==> config.mk <==
export PLATFORM = asap7
export DESIGN_NAME = sump_cmd_decoder_flat
export DESIGN_NICKNAME = d
export VERILOG_FILES = /design/src/rtl/sump_cmd_decoder_pkg.sv /design/src/rtl/sump_cmd_decoder_if.sv /design/src/rtl/sump_cmd_decoder_rx_sync_edge.sv /design/src/rtl/sump_cmd_decoder.sv /design/src/flat_wrapper.sv
export SDC_FILE = /design/constraint.sdc
export NUM_CORES = 1
export LEC_CHECK = 0
export BUFFER_PORTS_ARGS = -buffer_cell BUFx4_ASAP7_75t_R
export CAP_MARGIN = 20
export CORE_UTILIZATION = 42
export CORNER = BC
export DETAILED_ROUTE_END_ITERATION = 12
export PLACE_DENSITY = 0.6
export SYNTH_ARGS = -nofsm -noshare
export SYNTH_HDL_FRONTEND = slang
export SYNTH_SLANG_ARGS = --single-unit
==> constraint.sdc <==
# times in ps, capacitances in fF
create_clock -name input_clk -period 172 [get_ports input_clk]
set_input_delay 43 -clock input_clk [delete_from_list [all_inputs] [get_ports input_clk]]
set_output_delay 43 -clock input_clk [all_outputs]
set_load 1 [all_outputs]
==> src/rtl/sump_cmd_decoder_pkg.sv <==
// Shared SUMP command decoder types: opcodes, FSM states, and the completed-command record.
package sump_pkg;

    localparam logic [7:0] OP_RESET = 8'h00;
    localparam logic [7:0] OP_RUN   = 8'h01;
    localparam logic [7:0] OP_ID    = 8'h02;
    localparam logic [7:0] OP_META  = 8'h04;
    localparam logic [7:0] OP_XON   = 8'h11;
    localparam logic [7:0] OP_XOFF  = 8'h13;

    localparam int LONG_BYTES = 4;

    typedef enum logic [0:0] {
        IDLE    = 1'b0,
        COLLECT = 1'b1
    } state_e;

    typedef struct packed {
        logic [7:0]  opcode;
        logic [31:0] data;
        logic        is_long;
    } cmd_t;

    // Bit 7 of the first byte announces a 4-byte payload.
    function automatic logic is_long_op(input logic [7:0] op);
        return op[7];
    endfunction

endpackage

==> src/rtl/sump_cmd_decoder_if.sv <==
// Receiver-side byte input and decoded command/strobe outputs of the SUMP command decoder.
interface sump_cmd_decoder_if;
    logic [7:0]  rx_byte;
    logic        rx_valid;
    logic        cmd_valid;
    logic [7:0]  cmd_opcode;
    logic [31:0] cmd_data;
    logic        cmd_is_long;
    logic        sw_reset_stb;
    logic        arm_stb;
    logic        id_stb;
    logic        meta_stb;
    logic        flow_stop;
    logic        timeout_err;

    modport slave (
        input  rx_byte, rx_valid,
        output cmd_valid, cmd_opcode, cmd_data, cmd_is_long,
               sw_reset_stb, arm_stb, id_stb, meta_stb, flow_stop, timeout_err
    );

    modport master (
        output rx_byte, rx_valid,
        input  cmd_valid, cmd_opcode, cmd_data, cmd_is_long,
               sw_reset_stb, arm_stb, id_stb, meta_stb, flow_stop, timeout_err
    );
endinterface

==> src/rtl/sump_cmd_decoder_rx_sync_edge.sv <==
// 2-flop synchronizer plus rising-edge pulse for a slow level from another clock domain.
// Pulse appears combinationally 2 cycles after the level is first sampled; no backpressure.
module rx_sync_edge (
    input  logic input_clk,
    input  logic reset,
    input  logic i_async,
    output logic o_pulse
);
    logic [1:0] r_sync;
    logic       r_prev;

    always_ff @(posedge input_clk or negedge reset) begin
        if (!reset) begin
            r_sync <= 2'b00;
            r_prev <= 1'b0;
        end else begin
            r_sync <= {r_sync[0], i_async};
            r_prev <= r_sync[1];
        end
    end

    assign o_pulse = r_sync[1] & ~r_prev;
endmodule

==> src/rtl/sump_cmd_decoder.sv <==
// Assembles SUMP short/long host commands from UART bytes; outputs register 1 cycle after the byte strobe.
// No backpressure: every byte is consumed. Optional inter-byte timeout under SUMP_TIMEOUT_EN.
module sump_cmd_decoder #(
    parameter int INPUT_CLK_KHZ = 100_000,
    parameter int TIMEOUT_MS    = 20
) (
    input  logic           input_clk,
    input  logic           reset,
    sump_cmd_decoder_if.slave bus
);
    import sump_pkg::*;

    localparam logic [1:0] LAST_IDX = 2'(LONG_BYTES - 1);

    logic        w_byte_stb;
    logic        w_tmo_hit;
    state_e      r_state;
    logic [1:0]  r_cnt;
    logic [7:0]  r_op;
    logic [23:0] r_shift;
    cmd_t        r_cmd;
    logic        r_cmd_vld;
    logic        r_sw_reset;
    logic        r_arm;
    logic        r_id;
    logic        r_meta;
    logic        r_flow;

    rx_sync_edge u_rx_sync (
        .input_clk (input_clk),
        .reset     (reset),
        .i_async   (bus.rx_valid),
        .o_pulse   (w_byte_stb)
    );

`ifdef SUMP_TIMEOUT_EN
    localparam int TMO_CYCLES = INPUT_CLK_KHZ * TIMEOUT_MS;
    localparam int TW         = (TMO_CYCLES > 2) ? $clog2(TMO_CYCLES) : 1;
    localparam logic [TW-1:0] TMO_TC = TW'(TMO_CYCLES - 1);

    logic [TW-1:0] r_timer;
    logic          r_tmo;

    // A byte arriving on the terminal cycle takes priority over the timeout.
    assign w_tmo_hit = (r_state == COLLECT) && (r_timer == TMO_TC) && !w_byte_stb;

    always_ff @(posedge input_clk or negedge reset) begin
        if (!reset) begin
            r_timer <= '0;
            r_tmo   <= 1'b0;
        end else begin
            r_tmo <= w_tmo_hit;
            if (r_state == COLLECT && !w_byte_stb && r_timer != TMO_TC)
                r_timer <= r_timer + 1'b1;
            else
                r_timer <= '0;
        end
    end

    assign bus.timeout_err = r_tmo;
`else
    assign w_tmo_hit       = 1'b0;
    assign bus.timeout_err = 1'b0;
`endif

    always_ff @(posedge input_clk or negedge reset) begin
        if (!reset) begin
            r_state    <= IDLE;
            r_cnt      <= 2'd0;
            r_op       <= 8'h00;
            r_shift    <= 24'h0;
            r_cmd      <= '0;
            r_cmd_vld  <= 1'b0;
            r_sw_reset <= 1'b0;
            r_arm      <= 1'b0;
            r_id       <= 1'b0;
            r_meta     <= 1'b0;
            r_flow     <= 1'b0;
        end else begin
            r_cmd_vld  <= 1'b0;
            r_sw_reset <= 1'b0;
            r_arm      <= 1'b0;
            r_id       <= 1'b0;
            r_meta     <= 1'b0;
            case (r_state)
                IDLE: begin
                    if (w_byte_stb) begin
                        if (is_long_op(bus.rx_byte)) begin
                            r_op    <= bus.rx_byte;
                            r_shift <= 24'h0;
                            r_cnt   <= 2'd0;
                            r_state <= COLLECT;
                        end else begin
                            r_cmd      <= '{opcode: bus.rx_byte, data: 32'h0, is_long: 1'b0};
                            r_cmd_vld  <= 1'b1;
                            r_sw_reset <= (bus.rx_byte == OP_RESET);
                            r_arm      <= (bus.rx_byte == OP_RUN);
                            r_id       <= (bus.rx_byte == OP_ID);
                            r_meta     <= (bus.rx_byte == OP_META);
                            if (bus.rx_byte == OP_XOFF)
                                r_flow <= 1'b1;
                            else if (bus.rx_byte == OP_XON)
                                r_flow <= 1'b0;
                        end
                    end
                end
                COLLECT: begin
                    if (w_byte_stb) begin
                        r_cnt <= r_cnt + 2'd1;
                        // Final byte goes straight into the command; the counter wraps to 0 here.
                        if (r_cnt == LAST_IDX) begin
                            r_cmd     <= '{opcode: r_op, data: {bus.rx_byte, r_shift}, is_long: 1'b1};
                            r_cmd_vld <= 1'b1;
                            r_state   <= IDLE;
                        end else begin
                            r_shift[{r_cnt, 3'b000} +: 8] <= bus.rx_byte;
                        end
                    end else if (w_tmo_hit) begin
                        r_cnt   <= 2'd0;
                        r_shift <= 24'h0;
                        r_state <= IDLE;
                    end
                end
                default: r_state <= IDLE;
            endcase
        end
    end

    assign bus.cmd_valid    = r_cmd_vld;
    assign bus.cmd_opcode   = r_cmd.opcode;
    assign bus.cmd_data     = r_cmd.data;
    assign bus.cmd_is_long  = r_cmd.is_long;
    assign bus.sw_reset_stb = r_sw_reset;
    assign bus.arm_stb      = r_arm;
    assign bus.id_stb       = r_id;
    assign bus.meta_stb     = r_meta;
    assign bus.flow_stop    = r_flow;
endmodule

==> src/flat_wrapper.sv <==
// flat-port wrapper written by rule: the top's interface ports become plain ports
module sump_cmd_decoder_flat import sump_pkg::*;
#(
    parameter int INPUT_CLK_KHZ = 100_000,
    parameter int TIMEOUT_MS    = 20
)
  (input_clk, reset, bus_rx_byte, bus_rx_valid, bus_cmd_valid, bus_cmd_opcode, bus_cmd_data, bus_cmd_is_long, bus_sw_reset_stb, bus_arm_stb, bus_id_stb, bus_meta_stb, bus_flow_stop, bus_timeout_err);
  sump_cmd_decoder_if bus_i ();
  input  logic input_clk;
  input  logic reset;
  input wire logic [$bits(bus_i.rx_byte)-1:0] bus_rx_byte;
  input wire logic [$bits(bus_i.rx_valid)-1:0] bus_rx_valid;
  output wire logic [$bits(bus_i.cmd_valid)-1:0] bus_cmd_valid;
  output wire logic [$bits(bus_i.cmd_opcode)-1:0] bus_cmd_opcode;
  output wire logic [$bits(bus_i.cmd_data)-1:0] bus_cmd_data;
  output wire logic [$bits(bus_i.cmd_is_long)-1:0] bus_cmd_is_long;
  output wire logic [$bits(bus_i.sw_reset_stb)-1:0] bus_sw_reset_stb;
  output wire logic [$bits(bus_i.arm_stb)-1:0] bus_arm_stb;
  output wire logic [$bits(bus_i.id_stb)-1:0] bus_id_stb;
  output wire logic [$bits(bus_i.meta_stb)-1:0] bus_meta_stb;
  output wire logic [$bits(bus_i.flow_stop)-1:0] bus_flow_stop;
  output wire logic [$bits(bus_i.timeout_err)-1:0] bus_timeout_err;
  assign bus_i.rx_byte = bus_rx_byte;
  assign bus_i.rx_valid = bus_rx_valid;
  assign bus_cmd_valid = bus_i.cmd_valid;
  assign bus_cmd_opcode = bus_i.cmd_opcode;
  assign bus_cmd_data = bus_i.cmd_data;
  assign bus_cmd_is_long = bus_i.cmd_is_long;
  assign bus_sw_reset_stb = bus_i.sw_reset_stb;
  assign bus_arm_stb = bus_i.arm_stb;
  assign bus_id_stb = bus_i.id_stb;
  assign bus_meta_stb = bus_i.meta_stb;
  assign bus_flow_stop = bus_i.flow_stop;
  assign bus_timeout_err = bus_i.timeout_err;
  sump_cmd_decoder #(.INPUT_CLK_KHZ(INPUT_CLK_KHZ), .TIMEOUT_MS(TIMEOUT_MS)) u_core (.input_clk(input_clk), .reset(reset), .bus(bus_i));
endmodule
==> asap7_excerpts/config.mk <==
# From asap7/config.mk (excerpt)
# A value set with ?= is a default, which the design's own settings replace.
export DONT_USE_CELLS          = *x1p*_ASAP7* *xp*_ASAP7*
export DONT_USE_CELLS          += SDF* ICG*
export PLACE_DENSITY ?= 0.60
export MIN_ROUTING_LAYER       ?= M2
export MIN_CLK_ROUTING_LAYER   ?= M4
export MAX_ROUTING_LAYER       ?= M7
==> asap7_excerpts/tech.lef <==
# From asap7/lef/asap7_tech_1x_201209.lef (excerpt)
LAYER M2
  TYPE ROUTING ;
  DIRECTION HORIZONTAL ;
  WIDTH 0.018 ;
  PITCH 0.045 0.036 ;
END M2
LAYER M3
  TYPE ROUTING ;
  DIRECTION VERTICAL ;
  PITCH 0.036 ;
  WIDTH 0.018 ;
END M3
LAYER M4
  TYPE ROUTING ;
  DIRECTION HORIZONTAL ;
  PITCH 0.048 ;
  WIDTH 0.024 ;
END M4
LAYER M5
  TYPE ROUTING ;
  DIRECTION VERTICAL ;
  PITCH 0.048 ;
  WIDTH 0.024 ;
END M5
LAYER M6
  TYPE ROUTING ;
  DIRECTION HORIZONTAL ;
  PITCH 0.064 ;
  WIDTH 0.032 ;
END M6
LAYER M7
  TYPE ROUTING ;
  DIRECTION VERTICAL ;
  PITCH 0.064 ;
  WIDTH 0.032 ;
  TYPE ROUTING ;
  DIRECTION VERTICAL ;
END M7
# From asap7/lef/asap7sc7p5t_28_R_1x_220121a.lef (excerpt)
SITE asap7sc7p5t
  CLASS CORE ;
  SIZE 0.054 BY 0.270 ;
END asap7sc7p5t
==> asap7_excerpts/setRC.tcl <==
# From asap7/setRC.tcl (excerpt)
# Resistance in kohm and capacitance in fF, per um of wire. Final timing uses extracted values instead.
set_layer_rc -layer M2 -resistance 4.62311E-02 -capacitance 1.84542E-01
set_layer_rc -layer M3 -resistance 3.63251E-02 -capacitance 1.53955E-01
set_layer_rc -layer M4 -resistance 2.03083E-02 -capacitance 1.89434E-01
set_layer_rc -layer M5 -resistance 1.93005E-02 -capacitance 1.71593E-01
set_layer_rc -layer M6 -resistance 1.18619E-02 -capacitance 1.76146E-01
set_layer_rc -layer M7 -resistance 1.25311E-02 -capacitance 1.47030E-01
set_wire_rc -signal -resistance 3.23151E-02 -capacitance 1.73323E-01
set_wire_rc -clock -resistance 5.13971E-02 -capacitance 1.44549E-01
==> asap7_excerpts/cells.lib <==
/* Parts of the Liberty data used for synthesis and timing (excerpt, values as in the source).
   Cells: for some kinds of gate, the type with the most instances after synthesis of the first run.
   It also covers part of the worst setup path after synthesis of the first run. Some of that path's
   arcs have their delay table, with only the index points near the path's slews and loads. Of an
   arc's conditions, only those that set its delay on the path are kept. All files have the units
   and conditions of the first. Everything else is left out. */
/* asap7/lib/NLDM/asap7sc7p5t_AO_RVT_FF_nldm_211120.lib.gz */
library (asap7sc7p5t_AO_RVT_FF_nldm_211120) {
  delay_model : table_lookup;
  capacitive_load_unit (1,ff);
  leakage_power_unit : "1pW";
  time_unit : "1ps";
  voltage_unit : "1V";
  input_threshold_pct_fall : 50;
  input_threshold_pct_rise : 50;
  nom_temperature : 0;
  nom_voltage : 0.77;
  output_threshold_pct_fall : 50;
  output_threshold_pct_rise : 50;
  slew_lower_threshold_pct_fall : 10;
  slew_lower_threshold_pct_rise : 10;
  slew_upper_threshold_pct_fall : 90;
  slew_upper_threshold_pct_rise : 90;
  operating_conditions (PVT_0P77V_0C) {
    process : 1;
    temperature : 0;
    voltage : 0.77;
  }
  lu_table_template (delay_template_7x7_x1) {
    variable_1 : input_net_transition;
    variable_2 : total_output_net_capacitance;
  }
  cell (AO33x2_ASAP7_75t_R) {
    area : 0.1458;
    pin (Y) {
      direction : output;
      function : "(A1 * A2 * A3) + (B1 * B2 * B3)";
      timing () {
        related_pin : "B1";
        timing_sense : positive_unate;
        timing_type : combinational;
        when : "(A1 * A2 * !A3 * B2 * B3)";
        cell_rise (delay_template_7x7_x1) {
          index_1 ("20, 40");
          index_2 ("1.44, 2.88, 5.76");
          values ( \
            "25.4585, 28.6548, 33.8529", \
            "30.1898, 33.4416, 38.6895" \
          );
        }
      }
    }
    pin (A1) {
      direction : input;
      capacitance : 0.545852;
      rise_capacitance : 0.540959;
      fall_capacitance : 0.545852;
    }
    pin (A2) {
      direction : input;
      capacitance : 0.48147;
      rise_capacitance : 0.48147;
      fall_capacitance : 0.478782;
    }
    pin (A3) {
      direction : input;
      capacitance : 0.514887;
      rise_capacitance : 0.514887;
      fall_capacitance : 0.511435;
    }
    pin (B1) {
      direction : input;
      capacitance : 0.579361;
      rise_capacitance : 0.578952;
      fall_capacitance : 0.579361;
    }
    pin (B2) {
      direction : input;
      capacitance : 0.521092;
      rise_capacitance : 0.521092;
      fall_capacitance : 0.514242;
    }
    pin (B3) {
      direction : input;
      capacitance : 0.542474;
      rise_capacitance : 0.542474;
      fall_capacitance : 0.534776;
    }
  }
}
/* asap7/lib/NLDM/asap7sc7p5t_INVBUF_RVT_FF_nldm_220122.lib.gz */
library (asap7sc7p5t_INVBUF_RVT_FF_nldm_211120) {
  lu_table_template (delay_template_7x7_x1) {
    variable_1 : input_net_transition;
    variable_2 : total_output_net_capacitance;
  }
  cell (BUFx12f_ASAP7_75t_R) {
    area : 0.26244;
    pin (Y) {
      direction : output;
      function : "A";
      timing () {
        related_pin : "A";
        timing_sense : positive_unate;
        timing_type : combinational;
        cell_fall (delay_template_7x7_x1) {
          index_1 ("5, 10, 20");
          index_2 ("5.76, 11.52, 23.04");
          values ( \
            "12.252, 13.9989, 16.9135", \
            "13.8548, 15.603, 18.5397", \
            "16.8647, 18.6264, 21.5805" \
          );
        }
      }
    }
    pin (A) {
      direction : input;
      capacitance : 2.60175;
      rise_capacitance : 2.60175;
      fall_capacitance : 2.59691;
    }
  }
  cell (INVx1_ASAP7_75t_R) {
    area : 0.04374;
    leakage_power () {
      value : 32.6162;
    }
    pin (Y) {
      direction : output;
      function : "!A";
    }
    pin (A) {
      direction : input;
      capacitance : 0.683716;
      rise_capacitance : 0.683678;
      fall_capacitance : 0.683716;
    }
  }
  cell (INVx3_ASAP7_75t_R) {
    area : 0.0729;
    pin (Y) {
      direction : output;
      function : "!A";
      timing () {
        related_pin : "A";
        timing_sense : negative_unate;
        timing_type : combinational;
        cell_fall (delay_template_7x7_x1) {
          index_1 ("20, 40, 80");
          index_2 ("1.44, 2.88, 5.76, 11.52");
          values ( \
            "6.05869, 8.23703, 11.5694, 16.7122", \
            "7.5174, 10.3766, 14.8628, 21.7159", \
            "9.16174, 12.9761, 18.9832, 28.1473" \
          );
        }
      }
    }
    pin (A) {
      direction : input;
      capacitance : 1.95945;
      rise_capacitance : 1.95867;
      fall_capacitance : 1.95945;
    }
  }
}
/* asap7/lib/NLDM/asap7sc7p5t_OA_RVT_FF_nldm_211120.lib.gz */
library (asap7sc7p5t_OA_RVT_FF_nldm_211120) {
  lu_table_template (delay_template_7x7_x1) {
    variable_1 : input_net_transition;
    variable_2 : total_output_net_capacitance;
  }
  cell (OA211x2_ASAP7_75t_R) {
    area : 0.11664;
    pin (Y) {
      direction : output;
      function : "(A1 * B * C) + (A2 * B * C)";
      timing () {
        related_pin : "C";
        timing_sense : positive_unate;
        timing_type : combinational;
        when : "(A1 * A2 * B)";
        cell_fall (delay_template_7x7_x1) {
          index_1 ("5, 10, 20");
          index_2 ("1.44, 2.88");
          values ( \
            "27.1437, 30.0481", \
            "28.6706, 31.5883", \
            "31.9513, 34.8739" \
          );
        }
      }
    }
    pin (A1) {
      direction : input;
      capacitance : 0.541166;
      rise_capacitance : 0.536639;
      fall_capacitance : 0.541166;
    }
    pin (A2) {
      direction : input;
      capacitance : 0.570419;
      rise_capacitance : 0.570067;
      fall_capacitance : 0.570419;
    }
    pin (B) {
      direction : input;
      capacitance : 0.437017;
      rise_capacitance : 0.437017;
      fall_capacitance : 0.430291;
    }
    pin (C) {
      direction : input;
      capacitance : 0.447261;
      rise_capacitance : 0.447261;
      fall_capacitance : 0.439142;
    }
  }
  cell (OA21x2_ASAP7_75t_R) {
    area : 0.10206;
    leakage_power () {
      value : 118.393;
    }
    pin (Y) {
      direction : output;
      function : "(A1 * B) + (A2 * B)";
    }
    pin (A1) {
      direction : input;
      capacitance : 0.618357;
      rise_capacitance : 0.61012;
      fall_capacitance : 0.618357;
    }
    pin (A2) {
      direction : input;
      capacitance : 0.64849;
      rise_capacitance : 0.64849;
      fall_capacitance : 0.648421;
    }
    pin (B) {
      direction : input;
      capacitance : 0.636321;
      rise_capacitance : 0.636321;
      fall_capacitance : 0.629252;
    }
  }
}
/* asap7/lib/NLDM/asap7sc7p5t_SIMPLE_RVT_FF_nldm_211120.lib.gz */
library (asap7sc7p5t_SIMPLE_RVT_FF_nldm_250407) {
  lu_table_template (delay_template_7x7) {
    variable_1 : input_net_transition;
    variable_2 : total_output_net_capacitance;
  }
  cell (NAND3x2_ASAP7_75t_R) {
    area : 0.2916;
    pin (Y) {
      direction : output;
      function : "(!A) + (!B) + (!C)";
      timing () {
        related_pin : "C";
        timing_sense : negative_unate;
        timing_type : combinational;
        cell_rise (delay_template_7x7) {
          index_1 ("10, 20");
          index_2 ("1.44, 2.88, 5.76");
          values ( \
            "12.6401, 14.7646, 18.8369", \
            "16.028, 18.1761, 22.2731" \
          );
        }
      }
    }
    pin (A) {
      direction : input;
      capacitance : 2.8911;
      rise_capacitance : 2.88096;
      fall_capacitance : 2.8911;
    }
    pin (B) {
      direction : input;
      capacitance : 2.82094;
      rise_capacitance : 2.82094;
      fall_capacitance : 2.73117;
    }
    pin (C) {
      direction : input;
      capacitance : 2.6173;
      rise_capacitance : 2.6173;
      fall_capacitance : 2.52003;
    }
  }
}
/* asap7/lib/NLDM/asap7sc7p5t_SEQ_RVT_FF_nldm_220123.lib */
library (asap7sc7p5t_SEQ_RVT_FF_nldm_220123) {
  lu_table_template (delay_template_7x7) {
    variable_1 : input_net_transition;
    variable_2 : total_output_net_capacitance;
  }
  cell (DFFASRHQNx1_ASAP7_75t_R) {
    area : 0.37908;
    leakage_power () {
      value : 190.671;
    }
    pin (QN) {
      direction : output;
      function : "IQN";
      timing () {
        related_pin : "CLK";
        timing_sense : non_unate;
        timing_type : rising_edge;
        cell_rise (delay_template_7x7) {
          index_1 ("5, 10, 20");
          index_2 ("1.44, 2.88, 5.76, 11.52");
          values ( \
            "40.4758, 46.3054, 55.9834, 72.4464", \
            "42.001, 47.8334, 57.5094, 74.0094", \
            "44.7092, 50.5411, 60.2201, 76.7139" \
          );
        }
      }
    }
    pin (CLK) {
      direction : input;
      capacitance : 0.503152;
      rise_capacitance : 0.503152;
      fall_capacitance : 0.502958;
    }
    pin (D) {
      direction : input;
      capacitance : 0.623429;
      rise_capacitance : 0.623429;
      fall_capacitance : 0.620511;
    }
    pin (RESETN) {
      direction : input;
      capacitance : 0.802909;
      rise_capacitance : 0.802909;
      fall_capacitance : 0.800303;
    }
    pin (SETN) {
      direction : input;
      capacitance : 1.16446;
      rise_capacitance : 1.16211;
      fall_capacitance : 1.16446;
    }
    ff (IQN,IQNN) {
      clear : "!SETN";
      clocked_on : "CLK";
      next_state : "!D";
      preset : "!RESETN";
    }
  }
}
The excerpt's cells in the synthesized netlist of the first run
- cells by type (cell ; number ; total area (um2)):
    DFFASRHQNx1 ; 85 ; 32.222
    INVx1 ; 81 ; 3.543
    OA21x2 ; 37 ; 3.776
    BUFx12f ; 3 ; 0.787
    NAND3x2 ; 1 ; 0.292
    AO33x2 ; 1 ; 0.146
    OA211x2 ; 1 ; 0.117
    INVx3 ; 1 ; 0.073
    types not in the excerpt (26) ; 186 ; 18.400
    all cells ; 396 ; 59.355

Cell delays on the worst setup path before layout of the first run
OpenSTA, ideal clock, no wires.
- path kind: flip-flop to flip-flop
- clock arrival at the launching flip-flop: 0.0 ps
- arc by arc (cell ; pins ; edges ; input slew (ps) ; output load (fF) ; arc delay (ps)):
    DFFASRHQNx1 ; CLK -> QN ; rise -> rise ; 0.0 ; 3.76 ; 47.8
    INVx3 ; A -> Y ; rise -> fall ; 32.5 ; 3.32 ; 10.2
    OA211x2 ; C -> Y ; fall -> fall ; 12.6 ; 2.60 ; 31.9
    BUFx12f ; A -> Y ; fall -> fall ; 14.2 ; 13.51 ; 17.4
    NAND3x2 ; C -> Y ; fall -> rise ; 10.5 ; 5.12 ; 18.1
    AO33x2 ; B1 -> Y ; rise -> rise ; 25.9 ; 0.62 ; 25.0
- data arrival time: 150.3 ps
- data required time: 157.1 ps
- path slack: 6.8 ps

==> results of run 1 <==
## per-stage QoR
| stage | instance area [um2] | worst slack (ps) | total power [uW] | hold slack (ps) |
|---|---|---|---|---|
| after floorplan | 63.0 | 6.81 | 2330 | 26.1 |
| after global placement | 72.4 | -7.72 | 2820 | 31.7 |
| after detailed placement | 72.4 | -8.05 | 2830 | 31.6 |
| after CTS | 74.9 | -4.10 | 3390 | 0.645 |
| after global routing | 76.0 | -9.42 | 3520 | 5.33 |
| final | 76.0 | -5.87 | 3400 | 8.46 |
## per-layer routing
metal / part of all wire, % / track usage [%] / routed length (um)
M7: 0 / 0 / 0
M6: 0 / 0 / 0
M5: 2.7 / 2.85 / 33
M4: 8.0 / 2.63 / 97
M3: 51 / 16.3 / 624
M2: 38 / 17.1 / 459
## where the power goes
group | switching [uW] | leakage [uW] | internal (uW)
logic | 689 | 0.0247 | 862
registers | 200 | 0.00949 | 1100
clock network | 253 | 0.00175 | 299
total | 1140 | 0.0360 | 2260
## cells by family (layout without fill, tap and decap cells)
logic type,after synthesis,in the layout,share of synthesized area [%]
other,2,86,0.147
AOI/OAI and AO/OA,110,110,20.1
DFF,85,85,54.3
and+or+nand+nor,87,87,14.3
buffers and inverters,112,208,11.1
## worst max-delay path by stage
stage | from | endpoint | slack, ps | cells past startpoint
3_3_place_gp | bus_rx_byte[7] | u_core.bus.flow_stop$_DFFE_PN0P_ | -8 | 6
4_1_cts | u_core.r_state$_DFF_PN0_ | u_core.r_shift[14]$_DFFE_PN0P_ | -4 | 5
6_report | u_core.r_state$_DFF_PN0_ | u_core.r_shift[13]$_DFFE_PN0P_ | -6 | 6
2_1_floorplan | u_core.u_rx_sync.r_sync[1]$_DFF_PN0_ | u_core.r_shift[7]$_DFFE_PN0P_ | 7 | 5
5_1_grt | u_core.r_state$_DFF_PN0_ | u_core.r_shift[13]$_DFFE_PN0P_ | -9 | 6
3_5_place_dp | bus_rx_byte[7] | u_core.bus.flow_stop$_DFFE_PN0P_ | -8 | 6
## repair_timing
action,CTS,global route
setup buffers,1,10
gates cloned,1,0
pin swaps,12,5
hold buffers,1,1
gates resized for setup,6,1
endpoints found under the hold margin,1,5
endpoints found under the setup margin,28,54
## cells in the final DEF (no fill, tap or decap), types with 2 or more instances in the layout
| cell type | Yosys | final |
|---|---|---|
| AO22x1 | 7 | 7 |
| AND4x1 | 3 | 3 |
| DFFASRHQNx1 | 85 | 85 |
| OA21x2 | 37 | 37 |
| BUFx4 | 0 | 66 |
| BUFx6f | 1 | 14 |
| AO21x1 | 18 | 18 |
| BUFx4f | 1 | 2 |
| INVx4 | 1 | 2 |
| NAND2x1 | 2 | 2 |
| OAI21x1 | 27 | 27 |
| AND2x2 | 10 | 10 |
| INVx1 | 81 | 81 |
| TIEHIx1 | 1 | 85 |
| AO32x1 | 16 | 16 |
| BUFx2 | 19 | 4 |
| OR3x1 | 19 | 19 |
| OR5x1 | 2 | 2 |
| BUFx3 | 5 | 33 |
| NAND2x2 | 2 | 2 |
| OR4x1 | 27 | 27 |
| BUFx12 | 0 | 4 |
| NOR2x1 | 17 | 17 |
## sequential cells by signal, summed over array words and instances, names as in the netlist, 2 cells and up
register	cells
u_core.r_op	8
u_core.u_rx_sync.r_sync	2
u_core.r_cnt	2
u_core.r_shift	24
u_core.bus.cmd_opcode	8
u_core.bus.cmd_data	32
## cell type report
class / instances / area [um2] / area share (%)
Inverter: 83 / 3.70 / 4.87
Sequential cell: 85 / 32.2 / 42.4
Clock buffer: 15 / 2.00 / 2.63
Tap cell: 86 / 2.51 / 3.30
Timing Repair Buffer: 109 / 11.2 / 14.8
Clock inverter: 1 / 0.0875 / 0.115
Tie cell: 86 / 3.76 / 4.95
Multi-Input combinational cell: 197 / 20.5 / 26.9
## critical path: stages, from the launching register on
cell and delay [ps]:
DFFASRHQNx1 57, INVx4 10, BUFx6f 14, OR4x2 34, BUFx6f 18, AO32x1 24, OA21x2 13
==> reports/qor.txt, run 1 <==
# clock sinks: 85
Max Clock Freq: 5620 MHz
pin count of the biggest net entering global routing: 31
post-route insts no fill: 662
Cells after Synth: 396
worst r2r src: u_core.r_state$_DFF_PN0_
worst slew pin tran: 68.7 ps
chip width: 13.9 um
hold_sp: bus_rx_valid
Setup crit start kind: register
# setup viols final: 29
H-tree Lvls: 3
clk buf depth: 2
RSZ-0062 raised after global routing: true
Yosys warning count: 1
Final Cycle Share: 103%
sequential element share of the synthesized area: 54.3%
worst reg2reg path depth: 6
Initial Utilization: 43.2%
Die Y: 13.9 um
endpoints failing hold: 0
Hold Path Depth: 2
Final nets: 582
DR pass1 iterations: 2
number of diodes: 0
Tightest Hold Check Type: in2reg
PortBufs: 57
pwr dens: 44800 nW/um2
first-pass GRT wire length: 1.95 mm
worst-path maximum fanout: 19
setup ws final: -5.87 ps
max-slew violation count: 0
Setup Skew: 2.89 ps
clk root buf: BUFx4
failing checks: setup timing
Distinct cells, synth: 34
WL final: 1.22 mm
Skew-Pair Late Insertion Delay: 48 ps
slew margin rel.: 78.5%
GPL Wtd Cong: 0.567
status: finished with violations
Setup TNS: -91.4 ps
R2R setup slack: -6 ps
WHS Endpoint: u_core.u_rx_sync.r_sync[0]$_DFF_PN0_
clk slew on worst S/H paths: 19 ps
WL/cell: 1.84 um
num ports: 59
post-synth top area cell: DFFASRHQNx1
CP Class: reg2reg
synth top area cells: DFFASRHQNx1 54%, OA21x2 6.4%, INVx1 6.0%
Initial DRC Count: 110
final core utilization: 55.3%
Crit. End Element: register
Crit path required time: 216 ps
Post-Syn Area: 59.4 um2
grt ovf: 0
CTS buffer count: 9
Yosys reg bits: 85
number of max-cap violations: 0
Tmin final: 178 ps
die area: 193 um2
Tot GR Track Use: 7.93%
CP arrival: 222 ps
CTS tree: done
Primary FF master, synth: DFFASRHQNx1
Final ANT Viol Nets: 0
Post-synth top cells: 85 x DFFASRHQNx1, 81 x INVx1, 37 x OA21x2
Area growth syn-to-layout: 28.0%
Core Area: 137 um2
via count: 4161
HPWL after DPL: 861 um
fraction of layout instances using a drive strength above 1: 31.6%
Peak VDD IR: 12.0 mV
asr flop ratio synth: 100%
filler cell count: 743
Avg Inst Size Synth: 0.150 um2
top-count cell post-synth: DFFASRHQNx1
DP Cell Count: 632
Remaining DRCs: 0
row count: 43
vias in the first global route: 3964
via/cell ratio: 6.29
post-synth top area share: 54.3%
Leak: 0.0360 uW
Worst R2R End: u_core.r_shift[13]$_DFFE_PN0P_
No activity file was read; power rests on OpenSTA's default activity.
==> inputs of run 2 (changes only) <==
PLACE_DENSITY = 0.62   (was 0.6)
RECOVER_POWER = 25   (was default)
SYNTH_HIERARCHICAL = 1   (was default)
SYNTH_MINIMUM_KEEP_SIZE = 0   (was default)
clock period = 150 ps   (was 172 ps; I/O delays follow)
==> reports/qor.txt, run 2 <==
fraction of layout instances using a drive strength above 1: 38.8% (+7.2 points)
# setup viols final: 110 (+280%)
post-synth top area share: 58.7% (+4.4 points)
filler cell count: 685 (-7.8%)
Tot GR Track Use: 8.03% (+0.096 points)
Area growth syn-to-layout: 40.0%
Reg power frac: 36.9% (-1.3 points)
Remaining DRCs: 0 (unchanged)
M4 wire len: 97 um (unchanged)
Logic pwr share: 48.6% (+3.0 points)
Setup Skew: 2.58 ps (-0.313 ps)
CP Class: reg2reg
Crit. End Element: register
status: finished with violations
pin count of the biggest net entering global routing: 29 (-6.5%)
Core Area: 129 um2 (-5.9%)
critical-path cell list: BUFx3, OR4x1, INVx2, BUFx6f, AO22x2
GPL Wtd Cong: 0.562 (-0.93%)
row count: 42 (-2.3%)
H-tree Lvls: 3 (unchanged)
clk buf depth: 2 (unchanged)
setup ws final: -22.4 ps (-16.6 ps)
# clock sinks: 85 (unchanged)
Yosys reg bits: 85 (unchanged)
grt ovf: 0 (unchanged)
DR pass1 iterations: 4 (+2)
number of diodes: 0 (unchanged)
peak per-stage delay on the critical path: 54 ps (-3 ps)
Avg Inst Size Synth: 0.159 um2 (+6.2%)
Largest register FFs: 32 (unchanged)
Final ANT Viol Nets: 0 (unchanged)
WL final: 1.13 mm (-7.3%)
clk slew on worst S/H paths: 18 ps (about the same)
post-synth top area cell: DFFASRHQNx1
clk root buf: BUFx4
sequential element share of the synthesized area: 58.7% (+4.4 points)
sw power: 1210 uW (+6.2%)
worst slew pin tran: 109 ps (+40.4 ps)
R2R setup slack: -22 ps (-17 ps)
top-count cell post-synth: DFFASRHQNx1
Crit-path slowest cell: DFFASRHQNx1
max-slew violation count: 0 (unchanged)
WL/cell: 1.74 um (-5.0%)
num ports: 59 (unchanged)
first-pass GRT wire length: 1.81 mm (-7.2%)
Final Cycle Share: 115% (+12 points)
PortBufs: 57 (unchanged)
Distinct cells, synth: 29 (-15%)
GR Util M4: 2.09% (-0.54 points)
failing checks: setup timing
via count: 3925 (-5.7%)
fin area: 76.8 um2 (+1.1%)
Peak VDD IR: 12.0 mV (+0.21%)
Tmin final: 172 ps (-5.43 ps)
internal power: 2640 uW (+17%)
storage element area: 32.2 um2 (unchanged)
WHS: 9.58 ps (+1.12 ps)
number of max-cap violations: 0 (unchanged)
gr busiest metal: M2
endpoints failing hold: 0 (unchanged)
switching share of power: 31.5% (-2.1 points)
Primary FF master, synth: DFFASRHQNx1
M3 wire len: 550 um (-12%)
slew margin rel.: 65.9% (-13 points)
Setup crit start kind: register
Post-Place Cell Area: 68.4 um2 (-5.5%)
CTS tree: done
die area: 180 um2 (-6.4%)
CTS buffer count: 9 (unchanged)
Post-Syn Area: 54.9 um2 (-7.5%)
Crit path required time: 184 ps (-32 ps)
CP arrival: 207 ps (-16 ps)
chip width: 13.4 um (-3.3%)
worst-path maximum fanout: 8 (-11)
Initial DRC Count: 53 (-52%)
Post-synth top cells: 85 x DFFASRHQNx1, 78 x INVx1, 30 x AO21x1
M3 Use GR: 15.4% (-0.96 points)
pwr dens: 50100 nW/um2 (+12%)
Clock Power Share: 14.5% (-1.7 points)
RSZ-0062 raised after global routing: true
via/cell ratio: 6.08 (-3.3%)
asr flop ratio synth: 100% (unchanged)
vias in the first global route: 3643 (-8.1%)
most frequent cells in the layout: 85 x DFFASRHQNx1, 85 x TIEHIx1, 72 x INVx1
synth top area cells: DFFASRHQNx1 59%, INVx1 6.2%, AO22x2 6.1%
GR Util M2: 19.1% (+2.0 points)
Initial Utilization: 42.5% (-0.75 points)
Leak: 0.0393 uW (+9.2%)
Max Clock Freq: 5800 MHz (+3.1%)
M2 wire length: 440 um (-4.1%)
area taken by multi-input logic gates: 17.5 um2 (-15%)
Skew-Pair Late Insertion Delay: 47 ps (about the same)
Tightest Hold Check Type: in2reg
Die Y: 13.4 um (-3.3%)
Final nets: 568 (-2.4%)
Yosys warning count: 34 (+33)
Cells after Synth: 345 (-13%)
HPWL after DPL: 774 um (-10%)
-- run 2: area by class of cell --
cell class                 count  area share [%]
inverter                      82            5.05
sequential                    85            41.9
timing repair buffer         139            19.8
multi-input combinational    154            22.8
clock buffer                  16            2.39
tap                           84            3.19
tie                           86            4.90
-- run 2: stage by stage --
stage / setup TNS (ps) / setup WS [ps] / cells / total power, uW / utilization [%]
global route: -1699 / -25.6 / 646 / 3990 / 59.5
global placement: -823 / -15.0 / 583 / 2950 / 52.9
floorplan: -843 / -25.7 / 428 / 2420 / -
detailed placement: -961 / -17.4 / 583 / 2960 / 52.9
finish: -1159 / -22.4 / 646 / 3850 / 59.5
CTS: -1071 / -19.1 / 633 / 3760 / 57.9
-- run 2: path summary, 6_finish.rpt --
check	start	end	depth (start not counted)
max	u_core/r_state$_DFF_PN0_	u_core/bus.cmd_data[17]$_DFFE_PN0P_	5
min in group asynchronous	reset	u_core/bus.cmd_data[0]$_DFFE_PN0P_	2
min	bus_rx_byte[7]	u_core/bus.cmd_data[31]$_DFFE_PN0P_	2
max in group asynchronous	reset	u_core/r_shift[16]$_DFFE_PN0P_	3
max reg2reg	u_core/r_state$_DFF_PN0_	u_core/bus.cmd_data[17]$_DFFE_PN0P_	5
min reg2reg	u_core/u_rx_sync/r_sync[0]$_DFF_PN0_	u_core/u_rx_sync/r_sync[1]$_DFF_PN0_	1
-- run 2: cell families after synthesis --
logic type             after synthesis  share of synthesized area (%)
buffers and inverters              103                           10.5
AO/OA/AOI/OAI                       94                           20.1
flip-flops                          85                           58.7
AND/OR/NAND/NOR                     60                           10.4
other                                3                          0.239
-- run 2: critical path, delay by kind of cell, from the launching register on --
family | cells | cell delay [ps]
AO/OA/AOI/OAI | 1 | 16
AND/OR/NAND/NOR | 1 | 32
buffers and inverters | 3 | 56
flip-flops | 1 | 54
-- run 2: routing by layer --
layer | vias up | part of all wire (%)
M7 | - | 0
M2 | 2204 | 39
M6 | 0 | 0
M5 | 0 | 3.5
M3 | 212 | 49
M1 | 1465 | -
M4 | 44 | 8.6
-- run 2: repair_timing --
item,4_1_cts,5_1_grt
cloned,3,1
resized for setup,75,24
pin swaps,31,18
hold buffers,2,1
endpoints found under the hold margin,23,1
setup endpoints to repair,123,128
setup buffers,29,13
-- run 2: power groups by stage --
stage          Clock, uW  Combinational (uW)  Sequential, uW
6_report             560                1870            1420
5_1_grt              592                1960            1440
4_1_cts              565                1780            1410
3_5_place_dp           0                1530            1430
3_3_place_gp           0                1520            1430
2_1_floorplan          0                1010            1420
==> inputs of run 3 (changes only) <==
ABC_AREA = 1   (was default)
SETUP_SLACK_MARGIN = 20.0   (was default)
==> reports/qor.txt, run 3 <==
status: finished with violations
failing checks: setup timing
Final nets: 639 (+13%)
# setup viols final: 124 (+13%)
WL/cell: 1.63 um (-6.7%)
number of diodes: 0 (unchanged)
Place WS: -21.1 ps (-3.63 ps)
fraction of layout instances using a drive strength above 1: 36.5% (-2.3 points)
DP Cell Count: 639 (+9.6%)
Post-Place Cell Area: 74.0 um2 (+8.2%)
vias in the first global route: 3911 (+7.4%)
post-synth top area cell: DFFASRHQNx1
WL final: 1.17 mm (+4.1%)
Post-Syn Area: 60.5 um2 (+10%)
Tightest Hold Check Type: in2async
endpoints failing hold: 0 (unchanged)
Max Clock Freq: 5730 MHz (-1.2%)
Final Cycle Share: 116% (+1.4 points)
via/cell ratio: 5.69 (-6.4%)
Primary FF master, synth: DFFASRHQNx1
Adder-Cell Fraction of Synth Area: 0% (unchanged)
Remaining DRCs: 0 (unchanged)
top-count cell post-synth: OAI21x1
Largest register FFs: 32 (unchanged)
via count: 4100 (+4.5%)
clk buf depth: 2 (unchanged)
Avg Inst Size Synth: 0.153 um2 (-3.7%)
HPWL after DPL: 826 um (+6.8%)
Die Y: 14.0 um (+4.2%)
grt ovf: 0 (unchanged)
post-route insts no fill: 721 (+12%)
pin count of the biggest net entering global routing: 28 (-3.4%)
xor and xnor area share after synthesis: 0% (unchanged)
CP arrival: 209 ps (+2 ps)
post-synthesis compound-gate area fraction: 21.9% (+1.7 points)
filler cell count: 747 (+9.1%)
largest family of logic cells by synthesized area: compound AO/OA/AOI/OAI gates
Setup crit start kind: register
Yosys reg bits: 85 (unchanged)
worst-path maximum fanout: 11 (+3)
Peak VDD IR: 9.23 mV (-23%)
Skew-Pair Late Insertion Delay: 48 ps (about the same)
DR pass1 iterations: 3 (-1)
GPL Wtd Cong: 0.576 (+2.5%)
number of max-cap violations: 0 (unchanged)
Worst R2R End: u_core/bus.cmd_opcode[3]$_DFFE_PN0P_
most frequent cells in the layout: 94 x OAI21x1, 85 x DFFASRHQNx1, 85 x TIEHIx1
PortBufs: 57 (unchanged)
slew margin rel.: 69.6% (+3.7 points)
num ports: 59 (unchanged)
sequential element share of the synthesized area: 53.3% (-5.4 points)
Area growth syn-to-layout: 38.6%
worst reg2reg path depth: 9 (+4)
max-slew violation count: 0 (unchanged)
Post-synth top cells: 94 x OAI21x1, 85 x DFFASRHQNx1, 76 x INVx1
RSZ-0062 raised after global routing: true
post-synth top area share: 53.3% (-5.4 points)
WHS: 5.27 ps (-4.31 ps)
Tmin final: 174 ps (+2.05 ps)
asr flop ratio synth: 100% (unchanged)
H-tree Lvls: 3 (unchanged)
Initial DRC Count: 33 (-38%)
worst r2r src: u_core/u_rx_sync/r_sync[1]$_DFF_PN0_
setup ws final: -24.5 ps (-2.05 ps)
Crit. End Element: register
Setup Skew: 3.06 ps (+0.480 ps)
fin area: 83.8 um2 (+9.1%)
CTS tree: done
clk slew on worst S/H paths: 18 ps (about the same)
commonest non-fill, non-tap cell in the layout: OAI21x1
Crit path required time: 184 ps (about the same)
clk root buf: BUFx4
die area: 196 um2 (+8.7%)
Leak: 0.0461 uW (+17%)
chip width: 14.0 um (+4.2%)
CP Class: reg2reg
# clock sinks: 85 (unchanged)
R2R setup slack: -24 ps (-2 ps)
Final ANT Viol Nets: 0 (unchanged)
Core Area: 142 um2 (+9.7%)
final core utilization: 59.1% (-0.33 points)
first-pass GRT wire length: 1.90 mm (+5.0%)
Cells after Synth: 395 (+14%)
worst slew pin tran: 97.2 ps (-11.9 ps)
Yosys warning count: 34 (unchanged)
CTS buffer count: 9 (unchanged)
Distinct cells, synth: 25 (-14%)
Initial Utilization: 42.7% (+0.19 points)
pwr dens: 50200 nW/um2 (about the same)
Tot GR Track Use: 7.74% (-0.29 points)
Simple-Gate Fraction of Synth Area: 14.6% (+4.2 points)
synth top area cells: DFFASRHQNx1 53%, OAI21x1 18%, NAND2x1 7.1%
row count: 44 (+4.8%)
==> run 3: power breakdown <==
group | switching (uW) | leakage [uW] | internal, uW | total [uW]
registers | 224 | 0.00939 | 1270 | 1500
logic | 1000 | 0.0352 | 1150 | 2150
clock network | 288 | 0.00144 | 273 | 561
==> run 3: worst max-delay path: stages, from the launching register on <==
cell	delay [ps]
DFFASRHQNx1	50
NOR2x2	14
INVx2	9
NOR2x2	11
NAND2x2	13
INVx3	8
NOR2x2	11
INVx5	9
BUFx12f	15
OAI21x1	11
==> run 3: layer usage <==
layer / routed length, um / up-vias / GRT usage, %
M4: 85 / 45 / 2.20
M3: 599 / 165 / 15.7
M1: - / 1597 / -
M5: 43 / 0 / 3.08
M2: 444 / 2293 / 17.0
M6: 0 / 0 / 0
M7: 0 / - / 0
==> run 3: worst max path at each step <==
| stage | slack, ps | cells after the start | to | start |
|---|---|---|---|---|
| after floorplan | -36 | 9 | u_core/bus.cmd_data[0]$_DFFE_PN0P_ | u_core/u_rx_sync/r_sync[1]$_DFF_PN0_ |
| after global placement | -18 | 9 | u_core/bus.cmd_data[26]$_DFFE_PN0P_ | u_core/u_rx_sync/r_sync[1]$_DFF_PN0_ |
| after detailed placement | -21 | 9 | u_core/bus.cmd_data[26]$_DFFE_PN0P_ | u_core/u_rx_sync/r_sync[1]$_DFF_PN0_ |
| after CTS | -21 | 10 | u_core/bus.cmd_opcode[3]$_DFFE_PN0P_ | u_core/u_rx_sync/r_prev$_DFF_PN0_ |
| after global routing | -32 | 10 | u_core/bus.cmd_data[20]$_DFFE_PN0P_ | u_core/u_rx_sync/r_prev$_DFF_PN0_ |
| final | -24 | 9 | u_core/bus.cmd_opcode[3]$_DFFE_PN0P_ | u_core/u_rx_sync/r_sync[1]$_DFF_PN0_ |
==> run 3: layout make-up <==
class,instances,area [um2],share of cell area [%]
multi-input cells,207,23.1,27.6
tie cells,86,3.76,4.49
inverters,81,3.73,4.45
clock buffers,14,1.65,1.96
flip-flops and latches,85,32.2,38.4
repair buffers,158,16.6,19.8
well taps,88,2.57,3.06
clock inverters,2,0.175,0.209
==> run 3: timing repair <==
item / 4_1_cts / 5_1_grt
setup buffers: 42 / 17
hold endpoints to repair: 14 / 1
pin swaps: 10 / 8
cloned: 3 / 1
hold buffers: 2 / 1
setup endpoints to repair: 129 / 129
resized for setup: 77 / 10
==> run 3: logic make-up (layout without fill, tap and decap cells) <==
| group | count (synthesis) | in the layout |
|---|---|---|
| buffers and inverters | 100 | 255 |
| other | 3 | 86 |
| flip-flops | 85 | 85 |
| AND/OR/NAND/NOR | 94 | 94 |
| AO/OA/AOI/OAI | 113 | 113 |
==> run 3: through the flow <==
step           setup TNS [ps]  power (uW)
6_report                -1657        4210
2_1_floorplan           -1952        2600
4_1_cts                 -1583        4090
5_1_grt                 -2473        4360
3_3_place_gp            -1065        3170
3_5_place_dp            -1255        3190
